File: config.mk
export PLATFORM = ihp-sg13g2
export DESIGN_NAME = serial_byte_assembler_flat
export DESIGN_NICKNAME = d
export VERILOG_FILES = /design/src/rtl/serial_byte_assembler_if.sv /design/src/rtl/serial_byte_assembler.sv /design/src/flat_wrapper.sv
export SDC_FILE = /design/constraint.sdc
export NUM_CORES = 1
export LEC_CHECK = 0
export ABC_AREA = 1
export BUFFER_PORTS_ARGS = -buffer_cell sg13g2_buf_2
export CORE_AREA = 18 18 81 84
export DETAILED_ROUTE_END_ITERATION = 6
export DIE_AREA = 0 0 99 102
export PLACE_DENSITY = 0.78
export SLEW_MARGIN = 25
export SYNTH_ARGS = -nofsm -noshare
export SYNTH_HDL_FRONTEND = slang
export SYNTH_SLANG_ARGS = --single-unit
File: constraint.sdc
create_clock -name clk -period 1.75 [get_ports clk]
set_input_delay 0.35 -clock clk [delete_from_list [all_inputs] [get_ports clk]]
set_output_delay 0.35 -clock clk [all_outputs]
set_load 0.01 [all_outputs]
File: src/rtl/serial_byte_assembler_if.sv
// Bus bundle for serial_byte_assembler: serial bit stream in, parallel word out with
// valid/ready handshake and the overrun and frame-error pulses.
interface serial_byte_assembler_if #(
    parameter int unsigned WIDTH = 8
);
    logic             bit_in;
    logic             bit_valid;
    logic             frame_start;
    logic [WIDTH-1:0] data_out;
    logic             data_valid;
    logic             data_ready;
    logic             overrun;
    logic             frame_err;

    // Upstream bit source and downstream consumer side
    modport master (
        output bit_in, bit_valid, frame_start, data_ready,
        input  data_out, data_valid, overrun, frame_err
    );

    // Assembler side
    modport slave (
        input  bit_in, bit_valid, frame_start, data_ready,
        output data_out, data_valid, overrun, frame_err
    );
endinterface

File: src/rtl/serial_byte_assembler.sv
// Deserializes a framed serial bit stream into WIDTH-bit words, double-buffered:
// the shift register collects the next word while the output register holds the current one.
module serial_byte_assembler #(
    parameter int unsigned WIDTH     = 8,
    parameter bit          MSB_FIRST = 1'b1
) (
    input  logic                   clk,
    input  logic                   rst_n,
    serial_byte_assembler_if.slave bus
);
    localparam int unsigned CNT_W = $clog2(WIDTH + 1);

    typedef enum logic {
        IDLE,
        COLLECT
    } state_t;

    state_t             state, state_n;
    logic [CNT_W-1:0]   cnt, cnt_n;
    logic [WIDTH-1:0]   shreg, shreg_n;
    logic [WIDTH-1:0]   data_q, data_n;
    logic               valid_q, valid_n;
    logic               ovr_q, ovr_n;
    logic               ferr_q, ferr_n;
    logic               word_done;
    logic [WIDTH-1:0]   word;

    // New bit enters at the LSB for MSB-first streams, at the MSB otherwise
    function automatic logic [WIDTH-1:0] shift_in(input logic [WIDTH-1:0] cur, input logic b);
        if (MSB_FIRST) return {cur[WIDTH-2:0], b};
        else           return {b, cur[WIDTH-1:1]};
    endfunction

    always_ff @(posedge clk or negedge rst_n) begin
        if (!rst_n) begin
            state   <= IDLE;
            cnt     <= '0;
            shreg   <= '0;
            data_q  <= '0;
            valid_q <= 1'b0;
            ovr_q   <= 1'b0;
            ferr_q  <= 1'b0;
        end else begin
            state   <= state_n;
            cnt     <= cnt_n;
            shreg   <= shreg_n;
            data_q  <= data_n;
            valid_q <= valid_n;
            ovr_q   <= ovr_n;
            ferr_q  <= ferr_n;
        end
    end

    always_comb begin
        state_n   = state;
        cnt_n     = cnt;
        shreg_n   = shreg;
        data_n    = data_q;
        valid_n   = valid_q & ~bus.data_ready;
        ovr_n     = 1'b0;
        ferr_n    = 1'b0;
        word_done = 1'b0;
        word      = shift_in(shreg, bus.bit_in);

        unique case (state)
            IDLE: begin
                if (bus.bit_valid && bus.frame_start) begin
                    shreg_n = shift_in('0, bus.bit_in);
                    cnt_n   = CNT_W'(1);
                    state_n = COLLECT;
                end
            end
            COLLECT: begin
                if (bus.bit_valid) begin
                    if (bus.frame_start) begin
                        // Early frame start: drop the partial word, restart with this bit
                        ferr_n  = 1'b1;
                        shreg_n = shift_in('0, bus.bit_in);
                        cnt_n   = CNT_W'(1);
                    end else if (cnt == CNT_W'(WIDTH - 1)) begin
                        shreg_n   = word;
                        word_done = 1'b1;
                        cnt_n     = '0;
                        state_n   = IDLE;
                    end else begin
                        shreg_n = word;
                        cnt_n   = cnt + CNT_W'(1);
                    end
                end
            end
            default: state_n = IDLE;
        endcase

        // Output register accepts a completed word if empty or being drained this edge
        if (word_done) begin
            if (!valid_q || bus.data_ready) begin
                data_n  = word;
                valid_n = 1'b1;
            end else begin
                ovr_n = 1'b1;
            end
        end
    end

    assign bus.data_out   = data_q;
    assign bus.data_valid = valid_q;
    assign bus.overrun    = ovr_q;
    assign bus.frame_err  = ferr_q;
endmodule

File: src/flat_wrapper.sv
// flat-port wrapper written by rule: the top's interface ports become plain ports
module serial_byte_assembler_flat 
#(
    parameter int unsigned WIDTH     = 8,
    parameter bit          MSB_FIRST = 1'b1
)
  (clk, rst_n, bus_bit_in, bus_bit_valid, bus_frame_start, bus_data_ready, bus_data_out, bus_data_valid, bus_overrun, bus_frame_err);
  serial_byte_assembler_if #(.WIDTH(WIDTH)) bus_i ();
  input  logic clk;
  input  logic rst_n;
  input wire logic [$bits(bus_i.bit_in)-1:0] bus_bit_in;
  input wire logic [$bits(bus_i.bit_valid)-1:0] bus_bit_valid;
  input wire logic [$bits(bus_i.frame_start)-1:0] bus_frame_start;
  input wire logic [$bits(bus_i.data_ready)-1:0] bus_data_ready;
  output wire logic [$bits(bus_i.data_out)-1:0] bus_data_out;
  output wire logic [$bits(bus_i.data_valid)-1:0] bus_data_valid;
  output wire logic [$bits(bus_i.overrun)-1:0] bus_overrun;
  output wire logic [$bits(bus_i.frame_err)-1:0] bus_frame_err;
  assign bus_i.bit_in = bus_bit_in;
  assign bus_i.bit_valid = bus_bit_valid;
  assign bus_i.frame_start = bus_frame_start;
  assign bus_i.data_ready = bus_data_ready;
  assign bus_data_out = bus_i.data_out;
  assign bus_data_valid = bus_i.data_valid;
  assign bus_overrun = bus_i.overrun;
  assign bus_frame_err = bus_i.frame_err;
  serial_byte_assembler #(.WIDTH(WIDTH), .MSB_FIRST(MSB_FIRST)) u_core (.clk(clk), .rst_n(rst_n), .bus(bus_i));
endmodule
======== Word level (Yosys, flattened, before mapping) ========
Index checks and enable logic that the tools add are counted.
cells by class
  bitwise logic cells ..................... 3
  add/sub/neg operators ................... 1
  muxes and demuxes ....................... 25
  reductions and logical operators ........ 5
  equal/unequal tests ..................... 3
operators with widths
  operator             number
  $mux 7               3
  $mux 4               4
  $mux 1               15
  $pmux 7 s2           1
  $pmux 4 s2           1
  $add 4x1->4 const B  1
  $eq 4x3->1 const B   1
  $reduce_and 2->1     2
  $ne 2x1->1 const B   1
  $ne 2x2->1 const B   1
  $not 1->1            2
  $pmux 1 s2           1
  $and 1x1->1          1
  $logic_and 1x1->1    1
  $logic_not 1->1      1
  $logic_or 1x1->1     1
word-level totals
  bits in registers ....................... 23
  logic and storage cells ................. 44

======== Depth between registers and ports, before layout ========
Gate-level depths: netlist of run 1.
  depth after elaboration ................. 6
  depth in mapped cells ................... 7
  depth with buffers taken out ............ 6

======== Worst setup path after synthesis of run 1 ========
No wires, ideal clock.
  kind .................................... input to register
  start ................................... input bus_frame_start
  end ..................................... register u_core.data_q[0], in the netlist u_core.bus.data_out[0]
  cell stages on the path ................. 6
  setup slack ............................. 0.874 ns
  library setup time ...................... 0.120 ns
  arrival ................................. 0.756 ns
  buffers on the path ..................... 1
  path through ............................ nor2_1 > nand2_1 > nor2_2 > buf_4 > nand4_1 > nand2_1
between the ends
  longest elaborated chain between the ends .. 4
RTL lines
  element                     RTL line                     text
  start, declared             flat_wrapper.sv:13           input wire logic [$bits(bus_i.frame_start)-1:0] bus_frame_start;
  $mux 1                      serial_byte_assembler.sv:75  if (bus.frame_start) begin
  $mux 1                      serial_byte_assembler.sv:74  if (bus.bit_valid) begin
  $mux 1                      serial_byte_assembler.sv:65  unique case (state)
  $reduce_and 2->1 (no line)  --
  end signal, assigned        serial_byte_assembler.sv:47  data_q <= data_n;
  end, declared               serial_byte_assembler.sv:21  logic [WIDTH-1:0] data_q, data_n;
Every way passes these cells.
A chain may end at the register's enable or synchronous reset.

======== Final worst setup path of run 1 ========
  start ................................... register u_core.cnt[0]
  end ..................................... register u_core.data_q[6], in the netlist u_core.bus.data_out[6]
between the ends
  longest elaborated chain between the ends .. 6
RTL lines
  element                     RTL line                     text
  start, declared             serial_byte_assembler.sv:19  logic [CNT_W-1:0] cnt, cnt_n;
  start signal, assigned      serial_byte_assembler.sv:45  cnt <= cnt_n;
  $eq 4x3->1                  serial_byte_assembler.sv:80  end else if (cnt == CNT_W'(WIDTH - 1)) begin
  $mux 1                      serial_byte_assembler.sv:80
  $mux 1                      serial_byte_assembler.sv:75
  $mux 1                      serial_byte_assembler.sv:74
  $mux 1                      serial_byte_assembler.sv:65
  $reduce_and 2->1 (no line)  --
Every way passes these cells.

==> flow_summary.toml, run 1 <==
[outcome]
outcome = "completed"

[global_routing]
grt_max_degree = 9
antenna_found_initial = 0
grt_pass1_vias = 752
global_route.usage.metal3_pct = 5.463
first_pass_grt_wire_length_mm = 4.406
grt_util_overall_pct = 4.068
metal4_usage_in_global_routing_pct = 0
groute.layer.metal2.usage_pct = 11.42
grt.busiest_layer = "Metal2"
grt_remaining_overflow = 0

[power_and_ir_drop]
p_per_area_nw_per_um2 = 610.4
leakagePower_nw = 135.1
power.ir.vdd_worst_mv = 2.381

[cts]
clock_transition_at_the_register_clock_pins_on_the_worst_setup_and_hold_paths_after_cts_ns = 0.07
postCtsHoldBufs = 0
clkLatencyLatePin_ns = 0.19
cts_setup_buffers = 0
cts.sink_count = 23
cts_buffer_depth = 2
post_cts.resized_instances = 0
cts_root_buffer = "buf_2"
cts_buffers = 5
h-tree-depth = 2
cts_tree = "done"

[layout]
finalNetCount = 130
layout.cells.non_filler = 123
layout_stage_area_growth_over_the_synthesis_result_pct = 11.63
num_antenna_cells = 0
final_layout_size_suffix_gt1_share_pct = 18.70
layout.cells.most_common_list = "nand2_1 (28), dfrbpq_1 (23), buf_2 (21)"
layout.cells.most_common = "nand2_1"

[sta]
max-slew-margin-rel_pct = 89.46
rsz0062_at_grt = "no"
finalSetupViolations = 0
min_period_ns = 1.031
hold_viol = 0
clock_skew_ns = 0.006562
peak_clock_frequency_supported_by_timing_mhz = 970.4
setup_tns_ns = 0
fin_ws_ns = 0.7195
timing.hold.ws_ns = 0.2871
timing_worst_slew_pin_value_ns = 0.2642
fraction_of_the_cycle_the_final_worst_path_needs_pct = 58.89
drv_fanout = 0
max_slew_vio_count = 0

[yosys]
synth-seq-area-share_pct = 64.49
synthTopCellsByArea = "dfrbpq_1 (64%), nand2_1 (12%), nand4_1 (5.0%)"
syn_avg_cell_area_um2 = 17.83
syn_inst = 98
yosys.area.top_type = "dfrbpq_1"
ys_warn_count = 1
synthesized_area_um2 = 1747
synth.ff_latch_count = 23
post_synth_num_cell_types = 15
synth.net_count = 104
synth_top_area_share_pct = 64.49

[floorplanning]
die_height_um = 102
num_rows = 17
floorplan.die_area_um2 = 10100
tapCellCount = 0
core_region_area_um2 = 4010
design.portCount = 17
fp.dieW_um = 99
initial_utilization_pct = 43.57

[critical_path]
worst-path-max-fanout = 8
worstRegToRegCells = 5
cp_data_arrival_time_ns = 1.10
cpLargestDelayFamily = "simple AND/OR/NAND/NOR gates"
crit_path_top_delay_cell = "nand3_1"
timing.setup.critical_path_class = "reg2reg"
required_ns = 1.82
timing.critical_path.slowest_cell_delay_ns = 0.26
critPathLaunchType = "flip-flop"
timing.rr.end = "u_core.bus.data_out[6]"
critPathCaptureType = "flip-flop"
worst_r2r_startpoint = "u_core.cnt[0]"
critical_path_buf_inv_count = 0
rrSetupSlack_ns = 0.72
worstPathCellList = "nand3_1, nor2_2, nand3_1, nand2_1, nand2_1"

[placement]
port-buffer-count = 16
gp_routability_congestion = 0.4537
dpl.hpwl_mm = 1.968
place.detailed.instances = 117
worst_setup_slack_before_clock_tree_synthesis_ns = 0.5536

[hold_path]
hold_class = "reg2reg"
hold_path.startpoint = "u_core.cnt[3]"
whs_path_depth = 1
worstHoldEndpoint = "u_core.cnt[3]"

[route]
detailedRoute.firstIterationViolations = 62
drt_drc_violations_left = 0
postRouteWirelength_mm = 2.453
detailroute.via_count = 693
wl_per_cell_um = 19.94
detail_route.first_pass.iterations = 4
route.detailed.vias_per_inst = 5.634
detail-route-antenna-nets = 0

[flow_run]
drv.max_cap_violation_count = 0
## worst register-to-register path, stage by stage (launching register included)
cell and delay [ns]:
dfrbpq_1 0.24, nand3_1 0.15, nor2_2 0.13, nand3_1 0.26, nand2_1 0.08, nand2_1 0.05
## per-layer routing
layer   wire length, um  up-vias
Metal5                0        -
Metal4               33        0
Metal3              948        9
Metal2             1471      298
Metal1                -      386
## area by class of cell
type	instances	area, um^2
Sequential cell	23	1127
Multi-Input combinational cell	62	528.0
Inverter	9	48.99
Timing Repair Buffer	23	196.0
Clock buffer	5	45.36
Clock inverter	1	5.443
Fill cell	250	2059
## synth_stat cells (all sizes together)
| library cell | instances |
|---|---|
| nand4 | 8 |
| nand2b | 1 |
| inv | 9 |
| nor2 | 7 |
| nand2 | 29 |
| nor2b | 1 |
| o21ai | 9 |
| buf | 4 |
| a21oi | 4 |
| mux2 | 1 |
| dfrbpq | 23 |
| nand3 | 2 |
## logic make-up after synthesis
| group | Yosys count | synth area share, % |
|---|---|---|
| compound gates | 13 | 6.750 |
| mux | 1 | 1.038 |
| buf+inv | 13 | 5.296 |
| simple gates | 48 | 22.43 |
| flops | 23 | 64.49 |
## worst max path at each step
stage / cells after the start / startpoint / end / slack (ns)
floorplan: 6 / bus_frame_start / u_core.bus.data_out[0] / 0.87
global placement: 7 / bus_frame_start / u_core.bus.data_out[6] / 0.60
detailed placement: 7 / bus_frame_start / u_core.bus.data_out[6] / 0.55
CTS: 5 / u_core.cnt[0] / u_core.bus.data_out[6] / 0.70
global route: 5 / u_core.cnt[0] / u_core.bus.data_out[3] / 0.57
finish: 5 / u_core.cnt[0] / u_core.bus.data_out[6] / 0.72
## flip-flops by register name, indices dropped and copies added, names as in the netlist
name and cells:
u_core.state 1, u_core.bus.data_valid 1, u_core.shreg 7, u_core.bus.data_out 8
u_core.cnt 4, u_core.bus.overrun 1, u_core.bus.frame_err 1
## power by group
group,total [W],switching [W],internal (W)
logic,0.000156,0.0000919,0.0000645
registers,0.000875,0.0000406,0.000834
clock network,0.000159,0.000100,0.0000588
total,0.00119,0.000233,0.000958
## stage by stage
| step | util (%) | instance area [um^2] | total power [W] |
|---|---|---|---|
| after floorplan | - | 1747 | 0.0009771 |
| after global placement | 47.38 | 1900 | 0.001040 |
| after detailed placement | 47.38 | 1900 | 0.001049 |
| after CTS | 48.64 | 1950 | 0.001202 |
| after global routing | 48.64 | 1950 | 0.001255 |
| final | 48.64 | 1950 | 0.001191 |
(Power assumes the default switching activity.)
==> run 2: changes to the inputs <==
==> constraint.sdc (replaced) <==
create_clock -name clk -period 1.1 [get_ports clk]
set_input_delay 0.22 -clock clk [delete_from_list [all_inputs] [get_ports clk]]
set_output_delay 0.22 -clock clk [all_outputs]
set_load 0.01 [all_outputs]
==> flow_summary.toml, run 2 (synthesis results as in run 1) <==
[outcome]
outcome = "completed"

[sta]
max-slew-margin-rel_pct = 91.49
clock_skew_ns = 0.003327
peak_clock_frequency_supported_by_timing_mhz = 1038
rsz0062_at_grt = "no"
hold_viol = 0
drv_fanout = 0
max_slew_vio_count = 0
finalSetupViolations = 0
timing_worst_slew_pin_value_ns = 0.2134
fraction_of_the_cycle_the_final_worst_path_needs_pct = 87.60
min_period_ns = 0.9636
setup_tns_ns = 0

[floorplanning]
num_rows = 17
core_region_area_um2 = 4010
floorplan.die_area_um2 = 10100
initial_utilization_pct = 43.57
fp.dieW_um = 99
design.portCount = 17
die_height_um = 102
tapCellCount = 0

[route]
metal3_wirelength_mm = 1.032
detail_route.first_pass.iterations = 4
metal4_wirelength_um = 9
route.layer.metal2.wl_mm = 1.471
detailedRoute.firstIterationViolations = 35
postRouteWirelength_mm = 2.513
detail-route-antenna-nets = 0
route.detailed.vias_per_inst = 5.685
wl_per_cell_um = 20.27
drt_drc_violations_left = 0
detailroute.via_count = 705

[cts]
cts_buffer_depth = 2
cts_tree = "done"
clock_transition_at_the_register_clock_pins_on_the_worst_setup_and_hold_paths_after_cts_ns = 0.06
cts_buffers = 5
cts_setup_buffers = 0
cts_root_buffer = "buf_2"
clkLatencyLatePin_ns = 0.20
postCtsHoldBufs = 0
h-tree-depth = 2
cts.sink_count = 23

[layout]
finalNetCount = 131
num_antenna_cells = 0
layout.cells.most_common_list = "nand2_1 (28), dfrbpq_1 (23), buf_2 (22)"
final_layout_size_suffix_gt1_share_pct = 19.35
final_cell_area_um2 = 1960
layout_stage_area_growth_over_the_synthesis_result_pct = 12.15
layout.cells.most_common = "nand2_1"
largest_register_ffs = 8
number_of_filler_instances_in_the_final_layout = 238

[global_routing]
grt_remaining_overflow = 0
grt_pass1_vias = 728
first_pass_grt_wire_length_mm = 4.348
grt_max_degree = 9
grt_util_overall_pct = 4.203
antenna_found_initial = 0

[power_and_ir_drop]
combinationalPowerShare_pct = 13.1
power.ir.vdd_worst_mv = 4.820
leakagePower_nw = 136.1
power_switching_w = 0.0003738
seq_power_share_pct = 73.2
p_per_area_nw_per_um2 = 969.1
p_int_w = 0.001525
power.switching_fraction_pct = 19.69
clockPowerShare_pct = 13.6

[critical_path]
critPathCaptureType = "flip-flop"
worstRegToRegCells = 6
timing.rr.end = "u_core.bus.data_out[7]"
worst_setup_path_endpoint = "u_core.bus.data_out[7]"
rrSetupSlack_ns = 0.14
cp_data_arrival_time_ns = 1.05
required_ns = 1.18
critPathLaunchType = "flip-flop"
worst_r2r_startpoint = "u_core.cnt[0]"
timing.setup.critical_path_class = "reg2reg"
cp-startpoint = "u_core.cnt[0]"
worst-path-max-fanout = 8

[placement]
dpl.hpwl_mm = 1.912
gp_routability_congestion = 0.4552
port-buffer-count = 16
post_dp_cell_area_um2 = 1907

[flow_run]
drv.max_cap_violation_count = 0

[hold_path]
hold_class = "in2reg"
[run 2: final cells by class]
| type | count | area [um^2] | area share [%] |
|---|---|---|---|
| clock buffer | 5 | 45.36 | 2.315 |
| clock inverter | 1 | 5.443 | 0.2778 |
| inverter | 9 | 48.99 | 2.500 |
| multi-input combinational | 62 | 528.0 | 26.94 |
| sequential | 23 | 1127 | 57.50 |
| timing repair buffer | 24 | 205.0 | 10.46 |
[run 2: worst min-delay path by stage]
stage | startpoint | to | cells after the start
finish | bus_bit_in | u_core.bus.data_out[0] | 3
floorplan | u_core.cnt[3] | u_core.cnt[3] | 1
CTS | bus_bit_in | u_core.bus.data_out[0] | 3
detailed placement | u_core.cnt[3] | u_core.cnt[3] | 1
global route | bus_bit_in | u_core.bus.data_out[0] | 3
global placement | u_core.cnt[3] | u_core.cnt[3] | 1
[run 2: power by group through the flow]
stage,Sequential [W],Combinational (W),Clock [W]
final,0.00139,0.000250,0.000259
after global routing,0.00140,0.000288,0.000308
after CTS,0.00139,0.000254,0.000279
after detailed placement,0.00141,0.000251,0
after global placement,0.00141,0.000247,0
after floorplan,0.00141,0.000144,0
[run 2: timing repair]
item,CTS,global route
setup endpoints to repair,0,1
resized for setup,0,1
endpoints found under the hold margin,0,0
[run 2: worst max-delay path, stage by stage (launching register included)]
cell and delay [ns]:
dfrbpq_1 0.24, nand3_1 0.15, nor2_2 0.12, nand3_1 0.08
buf_1 0.14, nand2_1 0.06, nand2_1 0.06
[run 2: per-layer routing]
layer | GRT usage, % | share of wire, % | up-vias
Metal5 | 0 | 0 | -
Metal1 | - | - | 388
Metal3 | 6.243 | 41 | 6
Metal2 | 11.05 | 59 | 311
Metal4 | 0 | 0.36 | 0
[run 2: per-stage QoR]
stage / hold slack (ns) / utilization (%) / std cells / setup WS [ns] / power (W)
6_report: 0.2074 / 48.87 / 124 / 0.1364 / 0.001899
5_1_grt: 0.1803 / 48.87 / 124 / 0.008593 / 0.001995
4_1_cts: 0.1905 / 48.82 / 124 / 0.1180 / 0.001922
3_5_place_dp: 0.2673 / 47.56 / 118 / 0.1095 / 0.001664
3_3_place_gp: 0.2696 / 47.56 / 118 / 0.1380 / 0.001654
2_1_floorplan: 0.2569 / - / 98 / 0.3415 / 0.001554
==> run 3: changes to the inputs <==
--- a/config.mk
+++ b/config.mk
@@ -5,12 +5,11 @@
 export SDC_FILE = /design/constraint.sdc
 export NUM_CORES = 1
 export LEC_CHECK = 0
-export ABC_AREA = 1
 export BUFFER_PORTS_ARGS = -buffer_cell sg13g2_buf_2
 export CORE_AREA = 18 18 81 84
 export DETAILED_ROUTE_END_ITERATION = 6
 export DIE_AREA = 0 0 99 102
-export PLACE_DENSITY = 0.78
+export PLACE_DENSITY = 0.8
 export SLEW_MARGIN = 25
 export SYNTH_ARGS = -nofsm -noshare
 export SYNTH_HDL_FRONTEND = slang
==> flow_summary.toml, run 3 <==
[layout]
largest_register_ffs = 8
number_of_filler_instances_in_the_final_layout = 225
layout.cells.non_filler = 122
multi_input_area_um2 = 664.1
layout.cells.most_common_list = "buf_2 (24), dfrbpq_1 (23), o21ai_1 (11), mux2_1 (11), nand2_1 (10)"
layout_stage_area_growth_over_the_synthesis_result_pct = 13.61
finalNetCount = 129
num_antenna_cells = 0
final_layout_size_suffix_gt1_share_pct = 21.31
layout.cells.most_common = "buf_2"
register_area_um2 = 1127

[yosys]
synthesized_area_um2 = 1853
netlist_top_cells_count = "dfrbpq_1 (23), mux2_1 (11), o21ai_1 (11)"
yosysMostFrequentCell = "dfrbpq_1"
ys_warn_count = 1
synth-seq-area-share_pct = 60.83
syn_avg_cell_area_um2 = 19.71
synth.net_count = 100
post_synth_num_cell_types = 18
ys_dominant_reg_cell = "dfrbpq_1"
synthTopCellsByArea = "dfrbpq_1 (61%), mux2_1 (11%), o21ai_1 (5.4%)"
syn_inst = 94
yosys.area.top_type = "dfrbpq_1"
synth.ff_latch_count = 23
synth_top_area_share_pct = 60.83

[cts]
post_cts.resized_instances = 0
cts_tree = "done"
cts.sink_count = 23
clock_transition_at_the_register_clock_pins_on_the_worst_setup_and_hold_paths_after_cts_ns = 0.07
clkLatencyLatePin_ns = 0.20
cts_buffer_depth = 2
cts_buffers = 5
cts_root_buffer = "buf_2"
h-tree-depth = 2
postCtsHoldBufs = 0
cts_setup_buffers = 0

[critical_path]
timing.critical_path.slowest_cell_delay_ns = 0.27
critical_path_buf_inv_count = 1
worst_r2r_startpoint = "u_core.cnt[0]"
cpLargestDelayFamily = "simple AND/OR/NAND/NOR gates"
worstPathCellList = "nand3_1, nor4_2, buf_4, mux2_1"
crit_path_top_delay_cell = "dfrbpq_1"
rrSetupSlack_ns = 0.11
cp-startpoint = "u_core.cnt[0]"
cp_num_cells = 4
critPathLaunchType = "flip-flop"
cp_data_arrival_time_ns = 1.07
timing.setup.critical_path_class = "reg2reg"
required_ns = 1.18
critPathCaptureType = "flip-flop"
worst-path-max-fanout = 8
worstRegToRegCells = 4
timing.rr.end = "u_core.bus.data_out[5]"

[floorplanning]
tapCellCount = 0
core_region_area_um2 = 4010
initial_utilization_pct = 46.20
fp.dieW_um = 99
num_rows = 17
die_height_um = 102
floorplan.die_area_um2 = 10100
design.portCount = 17

[global_routing]
first_pass_grt_wire_length_mm = 4.867
grt.busiest_layer = "Metal2"
grt_pass1_vias = 767
antenna_found_initial = 0
metal4_usage_in_global_routing_pct = 0
grt_max_degree = 9
grt_util_overall_pct = 4.433
groute.layer.metal2.usage_pct = 12.36
global_route.usage.metal3_pct = 6.020
grt_remaining_overflow = 0

[placement]
port-buffer-count = 16
place.detailed.instances = 116
gp_routability_congestion = 0.4355
dpl.hpwl_mm = 2.298

[hold_path]
whs_path_depth = 2
hold_path.startpoint = "bus_frame_start"
worstHoldEndpoint = "u_core.shreg[6]"
hold_class = "in2reg"

[sta]
finalSetupViolations = 0
min_period_ns = 0.9935
timing.hold.ws_ns = 0.2038
clock_skew_ns = 0.008999
drv_fanout = 0
max_slew_vio_count = 0
rsz0062_at_grt = "no"
fraction_of_the_cycle_the_final_worst_path_needs_pct = 90.31
setup_tns_ns = 0
peak_clock_frequency_supported_by_timing_mhz = 1007
timing_worst_slew_pin_value_ns = 0.1774
hold_viol = 0
max-slew-margin-rel_pct = 92.93

[route]
detail-route-antenna-nets = 0
route.detailed.vias_per_inst = 6.057
detailroute.via_count = 739
wl_per_cell_um = 23.68
drt_drc_violations_left = 0
detailedRoute.firstIterationViolations = 55
postRouteWirelength_mm = 2.889
detail_route.first_pass.iterations = 7

[power_and_ir_drop]
fin_total_pwr_w = 0.001946
leakagePower_nw = 129.3
p_per_area_nw_per_um2 = 924.6
power.ir.vdd_worst_mv = 4.723

[outcome]
outcome = "completed"

[flow_run]
drv.max_cap_violation_count = 0
## run 3: cell families (layout without fill, tap and decap cells)
kind of cell,after synthesis,count (layout),share of synthesized area (%)
and+or+nand+nor,31,31,15.09
buffers and inverters,10,38,3.331
muxes,11,11,10.78
AOI/OAI and AO/OA,19,19,9.977
DFF,23,23,60.83
## run 3: how the worst max path moves through the flow
stage | to | slack [ns]
after CTS | u_core.bus.data_out[5] | 0.10
after global placement | u_core.bus.data_out[4] | 0.11
after floorplan | u_core.bus.data_out[0] | 0.02
after global routing | u_core.bus.data_out[5] | 0.04
after detailed placement | u_core.bus.data_out[4] | 0.06
final | u_core.bus.data_out[5] | 0.11
## run 3: metal layers
metal   share of wire [%]  wire length, um
Metal3                 39             1117
Metal5                  0                0
Metal2                 58             1679
Metal4                3.2               92
## run 3: power breakdown
group          internal (W)  switching [W]
Sequential          0.00131      0.0000772
Clock             0.0000936       0.000162
Combinational      0.000166       0.000141
Total               0.00157       0.000380
## run 3: layout make-up
class / count / area share, %
clock buffer: 5 / 2.155
clock inverter: 1 / 0.2586
multi-input combinational: 61 / 31.55
timing repair buffer: 26 / 10.95
sequential: 23 / 53.53
inverter: 6 / 1.552
## run 3: stage by stage
step	instance area, um^2	utilization (%)	worst slack (ns)
2_1_floorplan	1853	-	0.02370
3_5_place_dp	2054	51.22	0.06496
6_report	2105	52.49	0.1065
5_1_grt	2105	52.49	0.04191
4_1_cts	2105	52.49	0.1005
3_3_place_gp	2054	51.22	0.1137
